$ cat config.mk
export PLATFORM = ihp-sg13g2
export DESIGN_NAME = rc4_key_search_flat
export DESIGN_NICKNAME = d
export VERILOG_FILES = /design/src/rtl/rc4_key_search_if.sv /design/src/rtl/rc4_key_search.sv /design/src/flat_wrapper.sv
export SDC_FILE = /design/constraint.sdc
export NUM_CORES = 1
export LEC_CHECK = 0
export BUFFER_PORTS_ARGS = -buffer_cell sg13g2_buf_2
export CORE_AREA = 18 18 111 114
export DETAILED_ROUTE_END_ITERATION = 10
export DIE_AREA = 0 0 129 132
export HOLD_SLACK_MARGIN = 0.05
export PLACE_DENSITY = 0.67
export SLEW_MARGIN = 0
export SYNTH_ARGS = -nofsm -noshare
export SYNTH_HDL_FRONTEND = slang
export SYNTH_SLANG_ARGS = --single-unit
$ cat constraint.sdc
create_clock -name clk -period 3.9 [get_ports clk]
set_input_delay 0.195 -clock clk [delete_from_list [all_inputs] [get_ports clk]]
set_output_delay 0.195 -clock clk [all_outputs]
set_load 0.05 [all_outputs]
$ cat src/rtl/rc4_key_search_if.sv
// Bus between the RC4 key-search controller, its DM read port and the pipeline stages.
// master: the controller; slave: the pipeline and the DM memory.
interface rc4_key_search_if;
  logic        start;
  logic [7:0]  dm_addr;
  logic [7:0]  dm_q;
  logic [23:0] key;
  logic        restart;
  logic        busy;
  logic        found;
  logic        fail;
  logic [2:0]  state_dbg;

  modport master (
    input  start, dm_q,
    output dm_addr, key, restart, busy, found, fail, state_dbg
  );

  modport slave (
    output start, dm_q,
    input  dm_addr, key, restart, busy, found, fail, state_dbg
  );
endinterface

$ cat src/rtl/rc4_key_search.sv
// Scans each decrypted DM message for lowercase letters and spaces; holds the key on a hit,
// otherwise advances the key and pulses restart until KEY_MAX has been rejected.
module rc4_key_search #(
    parameter int          MSG_LEN = 32,
    parameter logic [23:0] KEY_MAX = 24'h3FFFFF
) (
    input  logic             clk,
    input  logic             reset,
    rc4_key_search_if.master bus
);

    // Pulse protocol: start and restart are single-cycle strobes with no backpressure.
    // start counts only when the FSM is in IDLE; it is never queued.
    typedef enum logic [2:0] {
        S_IDLE  = 3'd0,
        S_RD    = 3'd1,
        S_WAIT  = 3'd2,
        S_CHECK = 3'd3,
        S_NEXT  = 3'd4,
        S_FOUND = 3'd5,
        S_FAIL  = 3'd6
    } state_t;

    localparam logic [7:0] LAST_IDX = 8'(MSG_LEN - 1);

    state_t      state, state_n;
    logic [7:0]  idx, idx_n;
    logic [23:0] key_q, key_n;
    logic        found_q, fail_q;
    logic        byte_ok;

    assign byte_ok = ((bus.dm_q >= 8'h61) && (bus.dm_q <= 8'h7A)) || (bus.dm_q == 8'h20);

    always_ff @(posedge clk or posedge reset) begin
        if (reset) begin
            state   <= S_IDLE;
            idx     <= 8'd0;
            key_q   <= 24'd0;
            found_q <= 1'b0;
            fail_q  <= 1'b0;
        end else begin
            state   <= state_n;
            idx     <= idx_n;
            key_q   <= key_n;
            found_q <= found_q | (state == S_FOUND);
            fail_q  <= fail_q | (state == S_FAIL);
        end
    end

    always_comb begin
        state_n = state;
        idx_n   = idx;
        key_n   = key_q;
        case (state)
            S_IDLE: begin
                if (bus.start) begin
                    idx_n   = 8'd0;
                    state_n = S_RD;
                end
            end
            S_RD:   state_n = S_WAIT;
            S_WAIT: state_n = S_CHECK;
            S_CHECK: begin
                // dm_q here belongs to idx: the RAM has had two edges since idx changed.
                if (byte_ok) begin
                    if (idx == LAST_IDX) begin
                        state_n = S_FOUND;
                    end else begin
                        idx_n   = idx + 8'd1;
                        state_n = S_RD;
                    end
                end else if (key_q == KEY_MAX) begin
                    state_n = S_FAIL;
                end else begin
                    key_n   = key_q + 24'd1;
                    state_n = S_NEXT;
                end
            end
            S_NEXT:  state_n = S_IDLE;
            S_FOUND: state_n = S_FOUND;
            S_FAIL:  state_n = S_FAIL;
            default: state_n = S_IDLE;
        endcase
    end

    assign bus.dm_addr   = idx;
    assign bus.key       = key_q;
    assign bus.restart   = (state == S_NEXT);
    assign bus.busy      = (state == S_RD) || (state == S_WAIT) ||
                           (state == S_CHECK) || (state == S_NEXT);
    assign bus.found     = found_q;
    assign bus.fail      = fail_q;
    assign bus.state_dbg = state;

endmodule

$ cat src/flat_wrapper.sv
// flat-port wrapper written by rule: the top's interface ports become plain ports
module rc4_key_search_flat 
#(
    parameter int          MSG_LEN = 32,
    parameter logic [23:0] KEY_MAX = 24'h3FFFFF
)
  (clk, reset, bus_start, bus_dm_q, bus_dm_addr, bus_key, bus_restart, bus_busy, bus_found, bus_fail, bus_state_dbg);
  rc4_key_search_if bus_i ();
  input  logic clk;
  input  logic reset;
  input wire logic [$bits(bus_i.start)-1:0] bus_start;
  input wire logic [$bits(bus_i.dm_q)-1:0] bus_dm_q;
  output wire logic [$bits(bus_i.dm_addr)-1:0] bus_dm_addr;
  output wire logic [$bits(bus_i.key)-1:0] bus_key;
  output wire logic [$bits(bus_i.restart)-1:0] bus_restart;
  output wire logic [$bits(bus_i.busy)-1:0] bus_busy;
  output wire logic [$bits(bus_i.found)-1:0] bus_found;
  output wire logic [$bits(bus_i.fail)-1:0] bus_fail;
  output wire logic [$bits(bus_i.state_dbg)-1:0] bus_state_dbg;
  assign bus_i.start = bus_start;
  assign bus_i.dm_q = bus_dm_q;
  assign bus_dm_addr = bus_i.dm_addr;
  assign bus_key = bus_i.key;
  assign bus_restart = bus_i.restart;
  assign bus_busy = bus_i.busy;
  assign bus_found = bus_i.found;
  assign bus_fail = bus_i.fail;
  assign bus_state_dbg = bus_i.state_dbg;
  rc4_key_search #(.MSG_LEN(MSG_LEN), .KEY_MAX(KEY_MAX)) u_core (.clk(clk), .reset(reset), .bus(bus_i));
endmodule
# == Word-level counts from Yosys, hierarchy flattened ==
# Index checks and enable logic that the tools add are counted.
# Widths: inputs -> output; s select.
# word_totals
word_cells,43
register_bits,37
# classes
add_sub_neg,2
n_bitwise,4
n_eq_ne,12
order_cmp,2
muxes,9
reduce_logical,9
# op_table
operator,n
$add 24x1->24 const B,1
$eq 24x22->1 const B,1
$mux 8,3
$pmux 3 s6,1
$pmux 8 s2,1
$eq 3x3->1 const B,3
$mux 3,3
$add 8x1->8 const B,1
$eq 8x5->1 const B,1
$eq 8x6->1 const B,1
$ge 8x7->1 const B,1
$le 8x7->1 const B,1
$eq 3x2->1 const B,2
$logic_or 1x1->1,4
$ne 2x2->1 const B,2
$reduce_and 4->1,1
$eq 3x1->1 const B,1
$logic_not 3->1,1
$reduce_and 3->1,1
$mux 2,1
$ne 2x1->1 const B,1
$not 1->1,2
$or 1x1->1,2
$reduce_bool 2->1,1
$logic_and 1x1->1,1

# == Longest topological paths before layout ==
# Gate-level depths: netlist of the first run.
# logic_depth
ltp_word,5
ltp_mapped,7

# == Worst setup path after synthesis of the first run ==
# OpenSTA, ideal clock, no wires.
# synth_path
path_kind,reg-to-reg
from,register u_core.key_q[2] (netlist: u_core.bus.key[2])
to,register u_core.key_q[22] (netlist: u_core.bus.key[22])
t_arrival_ns,1.342
setup_time_ns,0.124
stages_incl_launch_ff,7
t_required_ns,3.776
setup_slack_ns,2.434
synth_period_minus_slack_ns,1.466
cell_sequence,dfrbpq_1 > nand4_1 > nor4_2 > nand3_1 > buf_4 > nor4_2 > mux2_1
# synth_between
elab_chain_len,3
# synth_lines
element,line,source
start: declaration,rc4_key_search.sv:28,"logic [23:0] key_q, key_n;"
start signal: assignment,rc4_key_search.sv:44,key_q <= key_n;
branches (longest 3 deep; another with $add 24x1->24),--,
# Parallel ways; which one is timed is not known.
# A chain may end at the register's enable or synchronous reset.

# == Final worst setup path of the first run ==
# layout_path
from,register u_core.key_q[2] (netlist: u_core.bus.key[2])
to,register u_core.key_q[0] (netlist: u_core.bus.key[0])
# layout_between
elab_chain_len,3
# layout_lines
element,line,source
$eq 24x22->1,rc4_key_search.sv:72,end else if (key_q == KEY_MAX) begin
$not 1->1 (no source line),--,
$reduce_and 3->1 (no source line),--,
# No other way between the ends.

==> results.cfg, run 1 <==
[status]
status = complete, no violations

[timing]
clock.fmax_mhz = 612
fin_worst_skew_ns = 0.00562
hold_slack_ns = 0.260
final_hold_viol_count = 0
relSlewSlack_pct = 84.2
fin_crit_ns = 1.64
drv_slew = 0
drv_fanout = 0
fin_ws_ns = 2.26
rsz0062_at_grt = no
fin_tns_setup_ns = 0
timing.final.crit_share_pct = 41.9
setup_viol = 0
tightest_slew_ns = 0.396

[power]
pwr-share-seq_pct = 55.5
ir_drop_v = 0.00367
switching_share_pct = 31.6
p_comb_share_pct = 29.0
internal_power_mw = 0.772
power.total_mw = 1.13
cellLeakagePower_nw = 286
pwr_density_cell_mw_per_mm2 = 259
switching_power_mw = 0.357
p_clk_share_pct = 15.5

[hold_path]
min_path_type = primary input to asynchronous set/reset pin

[clocking]
ctsHoldBuffers = 0
cts_buffers = 9
cts_tree = built
cts_buffer_depth = 2
cts-root-buf = buf_4
clk_pin_slew_ns = 0.04
cts_setup_buffers = 0
clk-insertion-delay-late_ns = 0.23
cts.sink_count = 37
htreeDepth = 3
ctsResizeCount = 0

[die]
core_area_mm2 = 0.00875
dieArea_mm2 = 0.0170
die_x_um = 129
rows = 25
die_y_um = 132
initial_core_util_pct = 42.9
io_pins = 50
tap_cells = 0

[synthesis]
synth_top_area_share_pct = 48.3
ys_types = 29
ys.warnings.count = 1
synthesis.nets = 229
synthCells = 218
synth.top_cells.by_count = 37 x dfrbpq_1, 17 x nand2_1, 17 x nand4_1
netlist_area_mm2 = 0.00375
ys_ff_latch = 37
synthFlopType = dfrbpq_1
yosys.area.top_type = dfrbpq_1
synth.area.top_cells = dfrbpq_1 48%, xnor2_1 5.4%, nand4_1 4.9%
synth_most_common_cell = dfrbpq_1
syn_area_per_cell_um2 = 17.2
ys_seq_area_share_pct = 48.3

[worst_setup_path]
r2r_slack_ns = 2.26
cp.required_ns = 4.00
cp_max_fo = 7
critPathKind = register to register
critPathArrivalTime_ns = 1.73
path_cells = nand4_1, nor4_2, nand4_1, buf_1, nand3_1, xnor2_1
cp-start-kind = register
cpMaxStageDelayCell = nand4_1
crit_path_max_incr_delay_ns = 0.38
critPathMostFrequentCell = nand4_1
end_kind = register

[placement]
place_ws_ns = 2.30
hpwl_um = 5610
routabilityCongestion = 0.488
portBuffers = 49

[routing]
initialDrtViolationCount = 138
vias = 1765
drc = 0
dr.pass1.iters = 4
routedWlPerCell_um = 25.0
detail-route-antenna-nets = 0
totalWireLength_um = 7140
viasPerCell = 6.17

[cells_and_area]
nets = 296
area_growth_pct = 16.3
drive_above_1_share_pct = 22.0
antennaDiodeCount = 0
fillCellCount = 544

[flow_run]
maxCapViolCount = 0

[global_route]
grt_max_degree = 9
grt_usage_pct = 6.05
grt_pass1_vias = 1900
gr-total-overflow = 0
grt_pass1_wl_um = 11500
antenna_found_initial = 0
per-stage QoR:
| stage | utilization, % | cell area (um2) | cells |
|---|---|---|---|
| after floorplan | - | 3750 | 218 |
| after global placement | 48.2 | 4220 | 274 |
| after detailed placement | 48.2 | 4220 | 274 |
| after CTS | 49.9 | 4370 | 286 |
| after global routing | 49.9 | 4370 | 286 |
| final | 49.9 | 4370 | 286 |
power groups by stage:
stage	registers, mW	logic (mW)	clock network [mW]
after floorplan	0.721	0.138	0
after global placement	0.633	0.326	0
after detailed placement	0.633	0.330	0
after CTS	0.628	0.331	0.179
after global routing	0.633	0.353	0.197
final	0.627	0.327	0.175
cells in the final DEF (no fill, tap or decap):
cell type,instances
or3_1,2
a21o_1,4
or2_1,5
a22oi_1,4
nor4_2,5
nand4_1,17
a21oi_1,1
nand2b_1,2
buf_4,9
and4_1,4
nand2_1,17
nand3b_1,4
nor3_1,12
nor4_1,6
buf_2,49
nor2b_1,6
and2_1,8
a221oi_1,2
xor2_1,7
inv_1,12
and3_1,2
o21ai_1,9
buf_1,17
or4_1,3
nor2_1,8
mux2_1,5
xnor2_1,14
dfrbpq_1,37
nand3_1,15
path summary, 6_finish.rpt:
path,start,end,cells after the start
worst max-delay path,u_core.bus.key[2]$_DFFE_PP0P_,u_core.bus.key[0]$_DFFE_PP0P_,6
worst min-delay path,reset,u_core.bus.state_dbg[2]$_DFFE_PP0P_,2
worst min register to register,u_core.bus.found$_DFF_PP0_,u_core.bus.found$_DFF_PP0_,1
min in group clk,u_core.bus.found$_DFF_PP0_,u_core.bus.found$_DFF_PP0_,1
max in group asynchronous,reset,u_core.bus.key[9]$_DFFE_PP0P_,4
worst max register to register,u_core.bus.key[2]$_DFFE_PP0P_,u_core.bus.key[0]$_DFFE_PP0P_,6
area by class of cell:
cell class | instances | area [um2] | area share, %
Clock inverter | 3 | 16.3 | 0.374
Inverter | 9 | 49.0 | 1.12
Sequential cell | 37 | 1810 | 41.5
Clock buffer | 9 | 131 | 2.99
Timing Repair Buffer | 66 | 568 | 13.0
Multi-Input combinational cell | 162 | 1790 | 41.0
metal layers:
metal   routed length [um]  global-route usage, %  up-vias
Metal1                   -                      -      950
Metal2                4060                   15.4      804
Metal4                  28                      0        0
Metal5                   0                      0        -
Metal3                3050                   9.34       11
registers in the layout, indices dropped and copies added, names as in the netlist:
name / count
u_core.bus.dm_addr: 8
u_core.bus.found: 1
u_core.bus.fail: 1
u_core.bus.key: 24
u_core.bus.state_dbg: 3
worst max-delay path, delay by kind of cell, from the launching register on:
family | cells | cell delay (ns)
AND/OR/NAND/NOR | 4 | 0.97
flip-flops | 1 | 0.23
buffers and inverters | 1 | 0.21
XOR/XNOR | 1 | 0.10
cells by family (layout without fill, tap and decap cells):
group	after synthesis	count (layout)	synth area share, %
and+or+nand+nor	116	116	31.4
DFF	37	37	48.3
xor gates and xnor gates	21	21	8.12
AOI/OAI and AO/OA	20	20	5.70
buffers and inverters	19	87	4.01
muxes	5	5	2.42
(Power assumes the default switching activity.)
==> run 2, diff against run 1 <==
Settings changed: ABC_AREA from default to 1, CORE_AREA 18 18 111 114 to 18 18 112 115, DIE_AREA 0 0 129 132 to 0 0 130 133, PLACE_DENSITY 0.67 to 0.7.
Clock period 3.9 ns to 1.5 ns, I/O delays scaled along.
==> results.cfg, run 2 <==
[synthesis]
synth_top_area_share_pct = 46.7
ys_types = 23
syn_area_per_cell_um2 = 14.7
ys.warnings.count = 1
synth.area.top_cells = dfrbpq_1 47%, nand3_1 9.3%, nand2_1 8.4%
yosys.area.top_type = dfrbpq_1
ys_seq_area_share_pct = 46.7
synthesis.nets = 275
synth.top_cells.by_count = 45 x nand2_1, 40 x nand3_1, 37 x dfrbpq_1
synthCells = 264
synthFlopType = dfrbpq_1
synth_most_common_cell = nand2_1
ys_ff_latch = 37
netlist_area_mm2 = 0.00388

[timing]
final_hold_viol_count = 0
tightest_slew_ns = 0.241
rsz0062_at_grt = yes
drv_fanout = 0
hold_slack_ns = 0.0868
fin_ws_ns = -0.0205
fin_worst_skew_ns = 0.00427
clock.fmax_mhz = 658
fin_crit_ns = 1.52
relSlewSlack_pct = 90.4
timing.final.crit_share_pct = 101
drv_slew = 0
setup_viol = 17

[status]
violations = setup timing
status = finished with violations

[global_route]
antenna_found_initial = 0
grt_max_degree = 9
grt_usage_pct = 5.98
grt_pass1_wl_um = 11600
gr-total-overflow = 0
grt_pass1_vias = 1948

[hold_path]
whs_endpoint = u_core.bus.state_dbg[0]$_DFFE_PP0P_
holdPathStages = 4
min_path_type = primary input to register
holdCritStartpoint = bus_dm_q[7]

[routing]
drc = 0
wl_metal4_um = 194
routed-wl-metal3_um = 3190
viasPerCell = 5.26
vias = 1961
initialDrtViolationCount = 107
detail-route-antenna-nets = 0
totalWireLength_um = 7280
routedWlPerCell_um = 19.5
metal2_length_um = 3900
top_layer_used = Metal4
dr.pass1.iters = 4

[clocking]
cts.sink_count = 37
htreeDepth = 3
cts_buffers = 9
cts_tree = built
clk_pin_slew_ns = 0.04
cts_buffer_depth = 2
cts-root-buf = buf_4
clk-insertion-delay-late_ns = 0.23

[placement]
portBuffers = 49
dp_cells = 349
hpwl_um = 5600
routabilityCongestion = 0.529

[cells_and_area]
area_growth_pct = 26.5
fillCellCount = 511
drive_above_1_share_pct = 29.8
final_cell_mix = 54 x buf_2, 43 x buf_1, 41 x nand2_1
largest_reg_flops = 24
nets = 379
final_common_cell = buf_2
layout.cells.non_filler = 373
antennaDiodeCount = 0

[worst_setup_path]
cp.required_ns = 1.61
cp-start-kind = register
critPathArrivalTime_ns = 1.63
end_kind = register
rr_startpoint = u_core.bus.key[3]$_DFFE_PP0P_
r2r_slack_ns = -0.02
r2r-end = u_core.bus.key[9]$_DFFE_PP0P_
cp_max_fo = 5
critPathKind = register to register
worst_r2r_path_depth = 11

[die]
initial_core_util_pct = 43.9
die_y_um = 133
tap_cells = 0
core_area_mm2 = 0.00885
dieArea_mm2 = 0.0173
rows = 25
die_x_um = 130
io_pins = 50

[flow_run]
maxCapViolCount = 0

[power]
power.total_mw = 2.93
ir_drop_v = 0.0134
pwr_density_cell_mw_per_mm2 = 596
cellLeakagePower_nw = 268
## run 2: cell count changes after synthesis, sizes merged, moves of 10 or more
cell and change:
inv +25, nand2 +50, nand3 +25, nand4 -10, nor4 -10
## run 2: layout make-up
class                   count  area [um2]  area share [%]
inverters                  34         187            3.80
multi-input cells         185        1810            36.8
clock inverters             3        16.3           0.332
clock buffers              13         160            3.25
repair buffers            101         918            18.7
flip-flops and latches     37        1830            37.1
## run 2: worst max-delay path, cell delays in order (launching register included)
cell and delay [ns]:
dfrbpq_2 0.19, nand2_2 0.06, nor3_2 0.11, nand4_1 0.15
nor3_2 0.14, nand4_1 0.15, nor3_2 0.11, nand4_1 0.15
nand2_2 0.12, buf_4 0.14, nand2_2 0.04, nand2_1 0.03
## run 2: per-stage QoR
stage,area (um2),setup WS [ns],util [%],setup TNS (ns)
floorplan,3900,-0.299,-,-6.63
global placement,4590,-0.00957,51.9,-0.0445
detailed placement,4590,-0.0451,51.9,-0.527
CTS,4830,-0.0335,54.6,-0.373
global route,4910,-0.152,55.5,-3.17
finish,4910,-0.0205,55.5,-0.223
## run 2: repair_timing
item	CTS	global route
resized for setup	2	14
setup buffers	4	3
hold endpoints to repair	1	0
setup endpoints to repair	24	31
pin swaps	1	11
hold buffers	1	0
## run 2: worst max path at each step
stage                     cells past startpoint                          start                              to
after CTS                                    11  u_core.bus.key[1]$_DFFE_PP0P_   u_core.bus.key[9]$_DFFE_PP0P_
after detailed placement                     11  u_core.bus.key[4]$_DFFE_PP0P_   u_core.bus.key[2]$_DFFE_PP0P_
final                                        11  u_core.bus.key[3]$_DFFE_PP0P_   u_core.bus.key[9]$_DFFE_PP0P_
after global placement                       11  u_core.bus.key[4]$_DFFE_PP0P_   u_core.bus.key[3]$_DFFE_PP0P_
after global routing                         12  u_core.bus.key[3]$_DFFE_PP0P_  u_core.bus.key[22]$_DFFE_PP0P_
after floorplan                              12  u_core.bus.key[1]$_DFFE_PP0P_   u_core.bus.key[5]$_DFFE_PP0P_
## run 2: kinds of logic after synthesis
group | synth area share [%]
compound gates | 5.28
buf+inv | 7.71
simple gates | 33.1
xor+xnor | 6.73
flops | 46.7
mux | 0.467
## run 2: layer usage
metal | vias to the layer above | track usage, %
Metal1 | 1099 | -
Metal2 | 822 | 15.5
Metal3 | 40 | 9.25
Metal4 | 0 | 0
Metal5 | - | 0
## run 2: report_power, final
group / internal (mW) / switching (mW) / total (mW)
registers: 1.49 / 0.0477 / 1.54
logic: 0.294 / 0.607 / 0.902
clock network: 0.255 / 0.234 / 0.489
total: 2.04 / 0.889 / 2.93
==> run 3, diff against run 2 <==
Settings changed: CORE_AREA 18 18 112 115 to 18 18 123 106, CTS_CLUSTER_SIZE from default to 6, DIE_AREA 0 0 130 133 to 0 0 141 124, SKIP_CTS_REPAIR_TIMING from default to 1.
==> results.cfg, run 3 (synthesis results as in run 2) <==
[worst_setup_path]
cp.required_ns = 1.61
cp-start-kind = register
crit_path_max_incr_delay_ns = 0.19
critPathBufInv = 1
cpMaxStageDelayCell = dfrbpq_2
critPathKind = register to register
crit_family = simple AND/OR/NAND/NOR gates
cp_max_fo = 8
path_cells = nand2_2, nor3_2, nand4_1, nor3_2, nand4_1, nor3_2, nand4_1, nand2_2, buf_8, nand2_2, nand2_2
critPathArrivalTime_ns = 1.73
critPathMostFrequentCell = nand2_2
end_kind = register

[routing]
initialDrtViolationCount = 109
viasPerCell = 5.38
vias = 1995
dr.pass1.iters = 5
routedWlPerCell_um = 20.2
wl_metal4_um = 51
drc = 0
totalWireLength_um = 7480
detail-route-antenna-nets = 0
routed-wl-metal3_um = 3480
metal2_length_um = 3950

[placement]
routabilityCongestion = 0.485
hpwl_um = 5810
portBuffers = 49
dp_cells = 352
placed_cell_area_mm2 = 0.00462

[power]
switching_share_pct = 30.5
switching_power_mw = 0.903
p_comb_share_pct = 31.4
internal_power_mw = 2.06
cellLeakagePower_nw = 283
pwr-share-seq_pct = 52.0
ir_drop_v = 0.00794
power.total_mw = 2.96
pwr_density_cell_mw_per_mm2 = 603
p_clk_share_pct = 16.6

[clocking]
cts_buffer_depth = 2
clk_pin_slew_ns = 0.04
cts.sink_count = 37
clk-insertion-delay-late_ns = 0.23
htreeDepth = 3
cts_tree = built
cts-root-buf = buf_4
cts_buffers = 9

[die]
tap_cells = 0
die_y_um = 124
die_x_um = 141
io_pins = 50
rows = 23
core_area_mm2 = 0.00910
dieArea_mm2 = 0.0175
initial_core_util_pct = 42.7

[timing]
drv_slew = 0
fin_crit_ns = 1.62
clock.fmax_mhz = 619
relSlewSlack_pct = 90.6
fin_ws_ns = -0.115
tightest_slew_ns = 0.237
timing.final.crit_share_pct = 108
fin_worst_skew_ns = 0.00810
fin_tns_setup_ns = -2.27
final_hold_viol_count = 0
rsz0062_at_grt = yes
drv_fanout = 0
setup_viol = 25

[global_route]
grt_pass1_wl_um = 11800
grt_max_degree = 9
grt_usage_pct = 5.88
gr-total-overflow = 0
antenna_found_initial = 0
grt_pass1_vias = 2035

[cells_and_area]
area_growth_pct = 26.5
fillCellCount = 533
design_area_mm2 = 0.00491
final_util_pct = 54.0
drive_above_1_share_pct = 29.4
nets = 377
final_common_cell = buf_2
layout.cells.non_filler = 371
final_cell_mix = 52 x buf_2, 44 x buf_1, 40 x nand3_1
antennaDiodeCount = 0
largest_reg_flops = 24

[flow_run]
maxCapViolCount = 0

[status]
status = finished with violations
violations = setup timing

[hold_path]
min_path_type = primary input to register
==> run 3: worst paths after layout <==
| kind | depth (start not counted) | to | startpoint | slack, ns |
|---|---|---|---|---|
| max | 11 | u_core.bus.key[3]$_DFFE_PP0P_ | u_core.bus.key[3]$_DFFE_PP0P_ | -0.12 |
| min | 4 | u_core.bus.state_dbg[0]$_DFFE_PP0P_ | bus_dm_q[7] | 0.07 |
| max reg2reg | 11 | u_core.bus.key[3]$_DFFE_PP0P_ | u_core.bus.key[3]$_DFFE_PP0P_ | -0.12 |
| min reg2reg | 1 | u_core.bus.fail$_DFF_PP0_ | u_core.bus.fail$_DFF_PP0_ | 0.29 |
| max in group asynchronous | 4 | u_core.bus.key[22]$_DFFE_PP0P_ | reset | 0.90 |
| min in group asynchronous | 2 | u_core.bus.dm_addr[1]$_DFFE_PP0P_ | reset | 0.11 |
==> run 3: power groups by stage <==
| stage | clock (mW) | combinational [mW] | sequential [mW] |
|---|---|---|---|
| after CTS | 0.505 | 0.899 | 1.54 |
| after global routing | 0.548 | 1.01 | 1.55 |
| after detailed placement | 0 | 0.895 | 1.56 |
| final | 0.492 | 0.930 | 1.54 |
| after floorplan | 0 | 0.406 | 1.76 |
| after global placement | 0 | 0.883 | 1.56 |
==> run 3: area by class of cell <==
| type | instances | area (um2) | share of cell area (%) |
|---|---|---|---|
| timing repair buffer | 99 | 911 | 18.5 |
| clock buffer | 13 | 160 | 3.25 |
| inverter | 34 | 185 | 3.77 |
| multi-input combinational | 185 | 1810 | 36.9 |
| clock inverter | 3 | 16.3 | 0.332 |
| sequential | 37 | 1830 | 37.2 |
==> run 3: metal layers <==
metal,GRT usage [%],part of all wire [%],vias to the layer above
Metal5,0,0,-
Metal4,0,0.68,0
Metal3,9.75,47,12
Metal2,14.2,53,887
Metal1,-,-,1096
==> run 3: stage by stage <==
step | setup slack [ns] | hold WS (ns)
after global routing | -0.258 | 0.0593
after global placement | -0.0328 | 0.273
final | -0.115 | 0.0693
after CTS | -0.124 | 0.0365
after floorplan | -0.299 | 0.198
after detailed placement | -0.0948 | 0.275
==> run 3: worst register-to-register path, delay by kind of cell (launching register included) <==
family / cells / stage delay, ns
buffers and inverters: 1 / 0.13
flip-flops: 1 / 0.19
AND/OR/NAND/NOR: 10 / 1.18
